**config.mk**
```make
export PLATFORM = asap7
export DESIGN_NAME = pq_stim_gen
export DESIGN_NICKNAME = d
export VERILOG_FILES = /design/src/rtl/pq_pkg.sv /design/src/rtl/lfsr8.sv /design/src/rtl/pq_stim_gen.sv
export SDC_FILE = /design/constraint.sdc
export NUM_CORES = 1
export LEC_CHECK = 0
export BUFFER_PORTS_ARGS = -buffer_cell BUFx2_ASAP7_75t_R
export CAP_MARGIN = 20
export CORE_MARGIN = 1
export CORE_UTILIZATION = 51
export CORNER = WC
export DETAILED_ROUTE_END_ITERATION = 7
export PLACE_DENSITY = 0.78
export SYNTH_ARGS = -nofsm -noshare
export SYNTH_HDL_FRONTEND = slang
export SYNTH_SLANG_ARGS = --single-unit
```
**constraint.sdc**
```tcl
# times in ps, capacitances in fF
create_clock -name clk -period 390 [get_ports clk]
set_input_delay 19.5 -clock clk [delete_from_list [all_inputs] [get_ports clk]]
set_output_delay 19.5 -clock clk [all_outputs]
set_load 5 [all_outputs]
```
**src/rtl/pq_pkg.sv**
```systemverilog
// Shared types and constants for the priority-queue stimulus generator.
package pq_pkg;

  localparam int unsigned KW_DEF = 8;
  localparam int unsigned VW_DEF = 8;
  localparam int unsigned LFSR_W = 8;

  // Feedback taps for x^8+x^6+x^5+x^4+1, i.e. bits 7,5,4,3
  localparam logic [LFSR_W-1:0] LFSR_TAPS = 8'hB8;

  typedef enum logic [1:0] {
    IDLE  = 2'd0,
    FILL  = 2'd1,
    DRAIN = 2'd2,
    DONE  = 2'd3
  } stim_state_t;

  function automatic logic [LFSR_W-1:0] lfsr_next(input logic [LFSR_W-1:0] cur);
    return {cur[LFSR_W-2:0], ^(cur & LFSR_TAPS)};
  endfunction

endpackage

```
**src/rtl/lfsr8.sv**
```systemverilog
// 8-bit Fibonacci LFSR, shift-left, advancing only when enabled.
module lfsr8
  import pq_pkg::*;
(
  input  logic              clk,
  input  logic              rst,
  input  logic              enable,
  input  logic              load,
  input  logic [LFSR_W-1:0] seed,
  output logic [LFSR_W-1:0] q
);

  always_ff @(posedge clk) begin
    if (!rst) begin
      q <= seed;
    end else if (load) begin
      q <= seed;
    end else if (enable) begin
      q <= lfsr_next(q);
    end
  end

endmodule

```
**src/rtl/pq_stim_gen.sv**
```systemverilog
// Self-running stimulus source: fills the priority queue with LFSR keys, then drains it.
module pq_stim_gen
  import pq_pkg::*;
#(
  parameter int unsigned       KW          = KW_DEF,
  parameter int unsigned       VW          = VW_DEF,
  parameter int unsigned       NUM_ENTRIES = 16,
  parameter logic [LFSR_W-1:0] SEED        = 8'h01
) (
  input  logic          clk,
  input  logic          rst,
  input  logic          start,
  input  logic          pq_ready,
  input  logic          pq_full,
  input  logic          pq_empty,
  output logic          add_valid,
  output logic [KW-1:0] data1,
  output logic [VW-1:0] data2,
  output logic          remove_req,
  output logic          busy,
  output logic          done
);

  localparam int unsigned IW       = (NUM_ENTRIES > 1) ? $clog2(NUM_ENTRIES) : 1;
  localparam logic [IW-1:0] LAST_IDX = IW'(NUM_ENTRIES - 1);

  stim_state_t       state_q, state_d;
  logic [IW-1:0]     idx_q, idx_d;
  logic [IW-1:0]     idx_inc;
  logic              start_q;
  logic              add_valid_q, add_valid_d;
  logic [KW-1:0]     data1_q, data1_d;
  logic [VW-1:0]     data2_q, data2_d;
  logic              remove_req_q, remove_req_d;
  logic              busy_q, busy_d;
  logic              done_q, done_d;
  logic              wait_q, wait_d;
  logic              lfsr_en;
  logic [LFSR_W-1:0] lfsr_q;
  logic              start_rise;
  logic              xfer;

  lfsr8 u_lfsr (
    .clk    (clk),
    .rst    (rst),
    .enable (lfsr_en),
    .load   (1'b0),
    .seed   (SEED),
    .q      (lfsr_q)
  );

  assign start_rise = start & ~start_q;
  // Full wins over ready: no transfer while the queue reports full
  assign xfer       = add_valid_q & pq_ready & ~pq_full;
  assign idx_inc    = IW'(idx_q + 1'b1);

  always_ff @(posedge clk) begin
    if (!rst) begin
      state_q      <= IDLE;
      idx_q        <= '0;
      start_q      <= 1'b0;
      add_valid_q  <= 1'b0;
      data1_q      <= '0;
      data2_q      <= '0;
      remove_req_q <= 1'b0;
      busy_q       <= 1'b0;
      done_q       <= 1'b0;
      wait_q       <= 1'b0;
    end else begin
      state_q      <= state_d;
      idx_q        <= idx_d;
      start_q      <= start;
      add_valid_q  <= add_valid_d;
      data1_q      <= data1_d;
      data2_q      <= data2_d;
      remove_req_q <= remove_req_d;
      busy_q       <= busy_d;
      done_q       <= done_d;
      wait_q       <= wait_d;
    end
  end

  always_comb begin
    state_d      = state_q;
    idx_d        = idx_q;
    add_valid_d  = add_valid_q;
    data1_d      = data1_q;
    data2_d      = data2_q;
    remove_req_d = 1'b0;
    wait_d       = wait_q;
    lfsr_en      = 1'b0;

    case (state_q)
      IDLE, DONE: begin
        if (start_rise) begin
          state_d     = FILL;
          idx_d       = '0;
          add_valid_d = 1'b1;
          data1_d     = KW'(lfsr_q);
          data2_d     = '0;
        end
      end
      FILL: begin
        // The LFSR always holds the key on offer, so it steps on every accepted pair
        if (xfer) begin
          lfsr_en = 1'b1;
          if (idx_q == LAST_IDX) begin
            add_valid_d = 1'b0;
            wait_d      = 1'b0;
            state_d     = DRAIN;
          end else begin
            idx_d   = idx_inc;
            data1_d = KW'(lfsr_next(lfsr_q));
            data2_d = VW'(idx_inc);
          end
        end
      end
      DRAIN: begin
        // Alternate remove and settle cycles so pq_empty is fresh when sampled
        if (wait_q) begin
          wait_d = 1'b0;
        end else if (pq_empty) begin
          state_d = DONE;
        end else begin
          remove_req_d = 1'b1;
          wait_d       = 1'b1;
        end
      end
      default: state_d = IDLE;
    endcase

    busy_d = (state_d == FILL) || (state_d == DRAIN);
    done_d = (state_d == DONE);
  end

  assign add_valid  = add_valid_q;
  assign data1      = data1_q;
  assign data2      = data2_q;
  assign remove_req = remove_req_q;
  assign busy       = busy_q;
  assign done       = done_q;

endmodule

```
==> run_results.csv, run 1 <==
group,metric,value,unit
run,drv_cap,0,
final_layout,fillers,227,
placement,portBuffers,21,
global_routing,grtUsagem3,11.3,%
floorplan,io_pins,26,
worst_hold_path,hold_path.class,"in -> reg",
cts,clockBufferDepth,2,
pwr,total_power,0.000121,W
yosys,synth_area,20.6,µm²
yosys,synth_area_per_cell,0.121,µm²
floorplan,initial_core_util,52.4,%
final_layout,multi_input_area,9.71,µm²
timing,tightest_slew,123,ps
critical_path,crit_path_cell_trace,"BUFx3 -> OR2x2 -> AO21x2 -> AOI21x1 -> OA211x2 -> OA21x2",
floorplan,fp.dieH,8.35,µm
critical_path,slowest_delay,116,ps
yosys,synth_xor_area_share,3.19,%
drt,drt_iter0_markers,28,
final_layout,area_growth,19.1,%
timing,drv_slew,0,
cts,clk_pin_slew_worst_paths,71,ps
final_layout,drive_above_1_share,46.3,%
floorplan,fp.dieW,8.35,µm
drt,dr.pass1.iters,2,
yosys,synth_comb_area_leader,"simple AND/OR/NAND/NOR gates",
timing,fmax,2.61,GHz
timing,max_slew_margin,61.6,%
global_routing,grtUsagem4,1.88,%
cts,cts_sinks,28,
drt,drc,0,
yosys,synth_fa_ha_area_share,0,%
critical_path,r2r_end,"data1[7]",
timing,finClkSkew,8.56,ps
yosys,ys_ff_latch,28,
cts,cts_buffers,3,
floorplan,die_area,69.7,µm²
critical_path,ff2ff_setup_slack,7,ps
yosys,yosysSeqAreaShare,39.7,%
final_layout,nNetsFinal,210,
pwr,leakage,339,nW
global_routing,grt_pass1_vias,1297,
global_routing,grt_max_degree,26,
cts,clkLatencyLatePin,77,ps
timing,setup_viol,0,
placement,place_ws,5.88,ps
cts,cts_tree,"built",
timing,tns,0,ps
yosys,syn_inst,170,
critical_path,r2r_start,"state_q[0]",
cts,htree_levels,1,
timing,fin_crit_sh,98.2,%
cts,cts_root_buf,"BUFx2",
drt,wire_per_inst,1.33,µm
yosys,synth_cell_type_count,28,
timing,fin_ws,7.15,ps
global_routing,grt_pass1_wl,522,µm
timing,final_hold_viol_count,0,
critical_path,critical_path_arrival,439,ps
worst_hold_path,min_from,"pq_empty",
worst_hold_path,whs_endpoint,"remove_req",
drt,wirelength,332,µm
critical_path,cpMaxStageDelayCell,"DFFHQNx1",
global_routing,grt_util_all_layers,5.85,%
timing,period_minus_slack,383,ps
critical_path,r2r_cells,6,
timing,holdWs,3.95,ps
pwr,peakVddDrop,0.00179,V
critical_path,crit_path_end_kind,"register",
global_routing,use_m2,12.6,%
placement,gp_routability_congestion,0.477,
global_routing,grt-ovfl-total,0,
critical_path,path_class,"reg -> reg",
drt,ant_nets,0,
drt,vias,1413,
timing,rsz0062_at_grt,"true",
floorplan,core.rowCount,23,
run_status,status,"complete, no violations",
yosys,synth_warnings,1,
critical_path,critPathRequiredTime,447,ps
placement,hpwl,241,µm
yosys,synth_simple_gate_area_share,22.9,%
yosys,synth_compound_area_share,19.9,%
critical_path,cp-start-kind,"register",
drt,vias_per_cell,5.67,
final_layout,n_antenna_cell,0,
worst_hold_path,hold_depth,4,
floorplan,core-area,39.2,µm²
critical_path,critical_path.max_fanout,6,
global_routing,busiest_layer,"M2",
pwr,powerDensity,4960,mW/mm²
final_layout,seq_area,8.16,µm²
==> worst max-delay path, delay by kind of cell (launching register included) <==
family          cells  cell delay (ps)
compound gates      4              167
buf+inv             1               44
flops               1              116
simple gates        1               35
==> worst max-delay path by stage <==
| stage | start | to | slack, ps | depth (start not counted) |
|---|---|---|---|---|
| 4_1_cts | state_q[0] | u_lfsr.q[6] | -2 | 5 |
| 2_1_floorplan | state_q[1] | data1[0] | -6 | 6 |
| 5_1_grt | state_q[0] | data2[2] | -3 | 5 |
| 3_3_place_gp | state_q[0] | data2[2] | 10 | 5 |
| 6_report | state_q[0] | data1[7] | 7 | 6 |
| 3_5_place_dp | state_q[0] | u_lfsr.q[6] | 6 | 5 |
==> area by class of cell <==
| class | instances | share of cell area (%) |
|---|---|---|
| Inverter | 29 | 5.24 |
| Multi-Input combinational cell | 93 | 39.7 |
| Tap cell | 46 | 5.48 |
| Clock buffer | 4 | 1.37 |
| Sequential cell | 28 | 33.4 |
| Timing Repair Buffer | 45 | 14.2 |
| Tie cell | 4 | 0.715 |
==> flip-flops by register name, indices dropped and copies added (netlist names), 2 cells and up <==
register	flops
data1	8
u_lfsr.q	8
data2	4
state_q	2
==> cell usage in the layout, fill, tap and decap left out, types with 2 or more instances in the layout <==
cell,count
INVx1,28
OA21x2,14
XNOR2x2,2
NAND2x1,11
OR4x1,2
BUFx3,7
BUFx2,39
TIELOx1,4
AND4x1,2
NOR2x1,14
OR3x1,9
BUFx4f,3
DFFHQNx1,28
AND2x2,7
AO21x1,2
OA211x2,16
AOI21x1,3
==> repair_timing <==
item / CTS / global route
cloned: 0 / 1
setup buffers: 0 / 6
gates resized for setup: 2 / 7
hold buffers: 4 / 0
endpoints found under the setup margin: 8 / 18
pin swaps: 0 / 4
endpoints found under the hold margin: 3 / 0
==> through the flow <==
| step | std cells | util, % | cell area (µm²) |
|---|---|---|---|
| after global routing | 249 | 62.4 | 24.5 |
| after CTS | 242 | 60.3 | 23.7 |
| final | 249 | 62.4 | 24.5 |
| after detailed placement | 234 | 58.6 | 23.0 |
| after floorplan | 173 | - | 20.7 |
| after global placement | 234 | 58.6 | 23.0 |
==> routing by layer <==
metal	routed length [µm]	part of all wire, %
M3	162	49
M5	19	5.7
M7	0	0
M6	0	0
M4	21	6.3
M2	130	39
==> kinds of logic after synthesis <==
kind of cell	count (synthesis)
and+or+nand+nor	51
DFF	28
buffers and inverters	49
AOI/OAI and AO/OA	37
other	1
xor gates and xnor gates	4
==> power by group <==
group	switching [W]	leakage [nW]	internal, W	total, W
clock network	0.0000191	4.71	0.00000987	0.0000289
logic	0.0000117	261	0.00000982	0.0000218
registers	0.00000143	73.3	0.0000693	0.0000708
==> synth_stat cells, drive strengths merged <==
| master | instances | area (µm²) |
|---|---|---|
| INV | 29 | 1.28 |
| DFFHQN | 28 | 8.16 |
| BUF | 20 | 1.62 |
| OA211 | 16 | 1.87 |
| NOR2 | 15 | 1.37 |
| OA21 | 14 | 1.43 |
| NAND2 | 11 | 0.962 |
| OR3 | 9 | 0.787 |
| AND2 | 7 | 0.612 |
| AO21 | 3 | 0.262 |
| XNOR2 | 3 | 0.496 |
| AND4 | 2 | 0.204 |
| AOI21 | 2 | 0.233 |
| OR4 | 2 | 0.204 |
| AND3 | 1 | 0.0875 |
| AND5 | 1 | 0.117 |
| AOI211 | 1 | 0.175 |
| NOR3 | 1 | 0.160 |
| OAI21 | 1 | 0.117 |
| OR2 | 1 | 0.0875 |
| OR5 | 1 | 0.117 |
| TIELO | 1 | 0.0437 |
| XOR2 | 1 | 0.160 |
Note: power is estimated with default switching activity, not from simulation.
==> inputs of run 2 (changes only) <==
- GPL_TIMING_DRIVEN: default -> 0
- HOLD_SLACK_MARGIN: default -> 10.0
==> run 2 against run 1 <==
  * Fmax is 0.40% lower
  * Cell count rose by 5.2%
  * Flip-flop and latch count did not move
  * Critical path type unchanged
  * Largest cell class unchanged
  * Highest routed layer unchanged
==> run_results.csv, run 2 (synthesis gave the netlist of run 1 again) <==
group,metric,value,unit
critical_path,critical_path.max_fanout,8,
run_status,status,"complete, no violations",
global_routing,grt_pass1_wl,560,µm
global_routing,grt_max_degree,17,
timing,period_minus_slack,384,ps
critical_path,path_class,"reg -> reg",
drt,wire_per_inst,1.24,µm
final_layout,n_antenna_cell,0,
pwr,leakage,364,nW
cts,cts_buffers,3,
critical_path,path_depth,6,
final_layout,layout.cells.non_filler,262,
drt,vias,1438,
floorplan,core.rowCount,23,
final_layout,drive_above_1_share,49.5,%
timing,fin_ws,5.61,ps
timing,tightest_slew,106,ps
drt,drt-m2-wl,126,µm
final_layout,nNetsFinal,223,
critical_path,crit_path_end_kind,"register",
global_routing,grt-ovfl-total,0,
worst_hold_path,hold_depth,5,
cts,cts_root_buf,"BUFx2",
placement,portBuffers,21,
cts,htree_levels,1,
floorplan,fp.dieW,8.35,µm
run,drv_cap,0,
global_routing,grt_util_all_layers,6.20,%
timing,setup_viol,0,
final_layout,area_growth,23.2,%
drt,routed.top_layer,"M5",
drt,drt_iter0_markers,9,
timing,finClkSkew,10.7,ps
final_layout,fin_util,64.5,%
critical_path,crit_family,"compound AO/OA/AOI/OAI gates",
timing,fmax,2.60,GHz
cts,cts_sinks,28,
cts,cts_tree,"built",
pwr,peakVddDrop,0.00202,V
cts,clk_pin_slew_worst_paths,78,ps
drt,vias_per_cell,5.49,
drt,ant_nets,0,
global_routing,grt_pass1_vias,1388,
cts,clockBufferDepth,2,
placement,dp.cells,240,
timing,rsz0062_at_grt,"true",
drt,wl_m3,149,µm
drt,wirelength,324,µm
critical_path,critical_path_arrival,442,ps
timing,max_slew_margin,66.7,%
placement,place_ws,-35.7,ps
critical_path,slowest_delay,96,ps
critical_path,cpMaxStageDelayCell,"DFFHQNx1",
drt,wl_m4,32,µm
timing,fin_crit_sh,98.6,%
final_layout,fillers,219,
critical_path,cpMostUsedCell,"BUFx6f",
floorplan,fp.dieH,8.35,µm
cts,clkLatencyLatePin,80,ps
final_layout,mostFrequentLayoutCell,"BUFx2",
critical_path,critPathRequiredTime,448,ps
floorplan,core-area,39.2,µm²
placement,gp_routability_congestion,0.471,
timing,drv_slew,0,
final_layout,final_cell_mix,"BUFx2, INVx1, DFFHQNx1, OA211x2",
critical_path,r2r_cells,6,
floorplan,initial_core_util,52.4,%
critical_path,crit_path_cell_trace,"BUFx6f -> OR5x1 -> AOI21x1 -> BUFx6f -> OA211x2 -> OA21x2",
worst_hold_path,hold_path.class,"in -> reg",
drt,drc,0,
drt,dr.pass1.iters,4,
floorplan,die_area,69.7,µm²
pwr,powerDensity,4810,mW/mm²
placement,hpwl,236,µm
critical_path,crit_buf_inv,2,
floorplan,io_pins,26,
critical_path,cp-start-kind,"register",
timing,final_hold_viol_count,0,
-- run 2: routing by layer --
layer	GRT usage [%]	vias up
M1	-	624
M2	13.5	723
M3	12.2	72
M4	2.00	19
M5	2.54	0
M6	0	0
M7	0	-
-- run 2: area by class of cell --
type,instances,area (µm²),area share (%)
Tie cell,4,0.175,0.691
Clock buffer,3,0.219,0.864
Sequential cell,28,8.16,32.2
Tap cell,46,1.34,5.30
Multi-Input combinational cell,92,9.46,37.4
Buffer,20,1.68,6.62
Inverter,29,1.28,5.07
Timing Repair Buffer,39,2.93,11.6
Clock inverter,1,0.0729,0.288
-- run 2: worst min-delay path: stages --
cell and delay [ps]:
BUFx2 19, BUFx2 23, BUFx2 24, INVx1 14, AND5x1 37
-- run 2: power by group --
group,internal [W],switching (W)
Sequential,0.0000693,0.00000131
Combinational,0.0000112,0.0000120
Clock,0.00000723,0.0000203
-- run 2: per-stage QoR --
stage	power [W]	cell area [µm²]	setup TNS, ps	hold slack, ps
after floorplan	0.0000907	20.7	-5.64	30.5
after global placement	0.0000942	23.6	-94.6	61.0
after detailed placement	0.0000944	23.6	-113	61.5
after CTS	0.000121	24.8	0	11.1
after global routing	0.000126	25.3	-38.1	20.4
final	0.000122	25.3	0	21.4
-- run 2: what timing repair did --
item	CTS	global route
setup buffers	8	4
gates resized for setup	2	1
endpoints found under the hold margin	3	2
pin swaps	2	4
setup endpoints to repair	17	11
hold buffers	4	2
-- run 2: worst paths after layout --
check,to,from,slack (ps)
setup / recovery,data1[6],state_q[0],6
hold / removal,remove_req,pq_empty,21
setup reg to reg,data1[6],state_q[0],6
hold reg to reg,u_lfsr.q[0],u_lfsr.q[0],104
==> inputs of run 3 (changes only) <==
- BUFFER_PORTS_ARGS: -buffer_cell BUFx2_ASAP7_75t_R -> default
- CORE_MARGIN: 1 -> 1.2
- CORE_UTILIZATION: 51 -> 36
- DONT_BUFFER_PORTS: default -> 1
- PLACE_DENSITY: 0.78 -> 0.55
==> run 3 against run 2 <==
  * The flow now finishes with violations (setup timing)
  * Worst setup slack worse by 15 ps
  * Non-clock buffer count decreased by 17
  * Die area up 42%
  * Register-to-register slack got worse by 15 ps
  * Combinational power decreased by 7%
  * Sequential share of layout area increased by 1.3 points
  * Fmax decreased by 3.7%
  * Critical path depth is the same
==> run_results.csv, run 3 (synthesis gave the netlist of run 1 again) <==
group,metric,value,unit
timing,fmax,2.50,GHz
timing,max_slew_margin,64.1,%
critical_path,crit_path_end_kind,"register",
floorplan,core-area,54.7,µm²
placement,hpwl,258,µm
run,drv_cap,0,
drt,ant_nets,0,
run_status,violations,"setup timing",
critical_path,critical_path_arrival,468,ps
cts,clk_pin_slew_worst_paths,79,ps
final_layout,mostFrequentLayoutCell,"BUFx2",
final_layout,layout.cells.non_filler,253,
critical_path,crit_start,"state_q[0]",
cts,clockBufferDepth,2,
final_layout,fillers,291,
drt,drt_iter0_markers,24,
global_routing,grt-ovfl-total,0,
global_routing,grt_pass1_wl,594,µm
floorplan,initial_core_util,37.6,%
global_routing,grt_util_all_layers,4.60,%
critical_path,r2r_start,"state_q[0]",
final_layout,fin_util,44.5,%
drt,wirelength,356,µm
placement,placed_area,22.3,µm²
drt,wl_m4,22,µm
cts,cts_root_buf,"BUFx2",
timing,drv_slew,0,
drt,wl_m3,152,µm
floorplan,core.rowCount,27,
worst_hold_path,hold_path.class,"in -> reg",
timing,fin_ws,-9.23,ps
global_routing,grt_pass1_vias,1318,
final_layout,area_growth,18.4,%
drt,dr.pass1.iters,3,
final_layout,drive_above_1_share,45.2,%
floorplan,fp.dieH,9.96,µm
final_layout,final_cell_mix,"BUFx2, INVx1, DFFHQNx1, OA211x2",
timing,setup_viol,7,
placement,portBuffers,0,
drt,vias,1410,
drt,vias_per_cell,5.57,
final_layout,stdcell_area,24.3,µm²
final_layout,n_antenna_cell,0,
critical_path,critPathRequiredTime,459,ps
pwr,leakage,334,nW
cts,htree_levels,1,
floorplan,fp.dieW,9.96,µm
timing,finClkSkew,9.52,ps
final_layout,seq_area,8.16,µm²
final_layout,multi_input_area,9.46,µm²
cts,cts_tree,"built",
placement,gp_routability_congestion,0.490,
critical_path,cp-start-kind,"register",
pwr,peakVddDrop,0.00122,V
timing,tightest_slew,115,ps
drt,wire_per_inst,1.41,µm
cts,cts_buffers,3,
critical_path,critical_path.max_fanout,5,
timing,rsz0062_at_grt,"true",
critical_path,path_class,"reg -> reg",
run_status,status,"complete, but fails checks",
final_layout,nNetsFinal,206,
global_routing,grt_max_degree,17,
drt,drc,0,
cts,cts_sinks,28,
timing,fin_crit_sh,102,%
timing,final_hold_viol_count,0,
drt,drt-m2-wl,168,µm
cts,clkLatencyLatePin,80,ps
floorplan,io_pins,26,
worst_hold_path,min_from,"rst",
timing,period_minus_slack,399,ps
pwr,powerDensity,4970,mW/mm²
floorplan,die_area,99.1,µm²
timing,holdWs,12.8,ps
placement,dp.cells,227,
run 3: final cells by class:
class                      instances  area share (%)
inverter                          29            5.27
sequential                        28            33.6
buffer                            20            6.89
timing repair buffer              22            7.01
clock buffer                       3           0.899
tap                               54            6.47
multi-input combinational         92            38.9
clock inverter                     1           0.300
tie                                4           0.719
run 3: path summary, 6_finish.rpt:
check        cells past startpoint  slack [ps]           to
min                              3          13   state_q[1]
max                              6          -9     data2[3]
min reg2reg                      2         104  u_lfsr.q[0]
max reg2reg                      6          -9     data2[3]
run 3: where the power goes:
| part | internal, W | total [W] | switching (W) |
|---|---|---|---|
| registers | 0.0000693 | 0.0000707 | 0.00000135 |
| clock network | 0.00000726 | 0.0000282 | 0.0000210 |
| logic | 0.00000994 | 0.0000219 | 0.0000117 |
| total | 0.0000865 | 0.000121 | 0.0000340 |
run 3: per-stage QoR:
stage | setup WS (ps) | setup TNS, ps | total power, W
finish | -9.23 | -43.7 | 0.000121
global route | -20.4 | -153 | 0.000125
CTS | -8.67 | -47.2 | 0.000121
detailed placement | -39.0 | -149 | 0.0000922
global placement | -37.2 | -126 | 0.0000921
floorplan | -5.64 | -5.64 | 0.0000907
run 3: worst max-delay path, stage by stage (launching register included):
cell,delay (ps)
DFFHQNx1,98
BUFx6f,35
OR5x1,82
AOI21x1,49
BUFx3,43
AND4x1,46
OA21x2,33
run 3: repair_timing:
| item | in CTS | in global routing |
|---|---|---|
| endpoints found under the hold margin | 17 | 1 |
| setup buffers | 7 | 6 |
| cloned | 1 | 0 |
| pin swaps | 5 | 8 |
| setup endpoints to repair | 20 | 11 |
| resized for setup | 4 | 0 |
| hold buffers | 7 | 1 |
run 3: layer usage:
metal	GRT usage, %	part of all wire (%)	vias up
M7	0	0	-
M6	0	0	0
M5	1.45	3.4	0
M4	1.40	6.2	16
M3	8.15	43	62
M2	11.4	47	742
M1	-	-	590
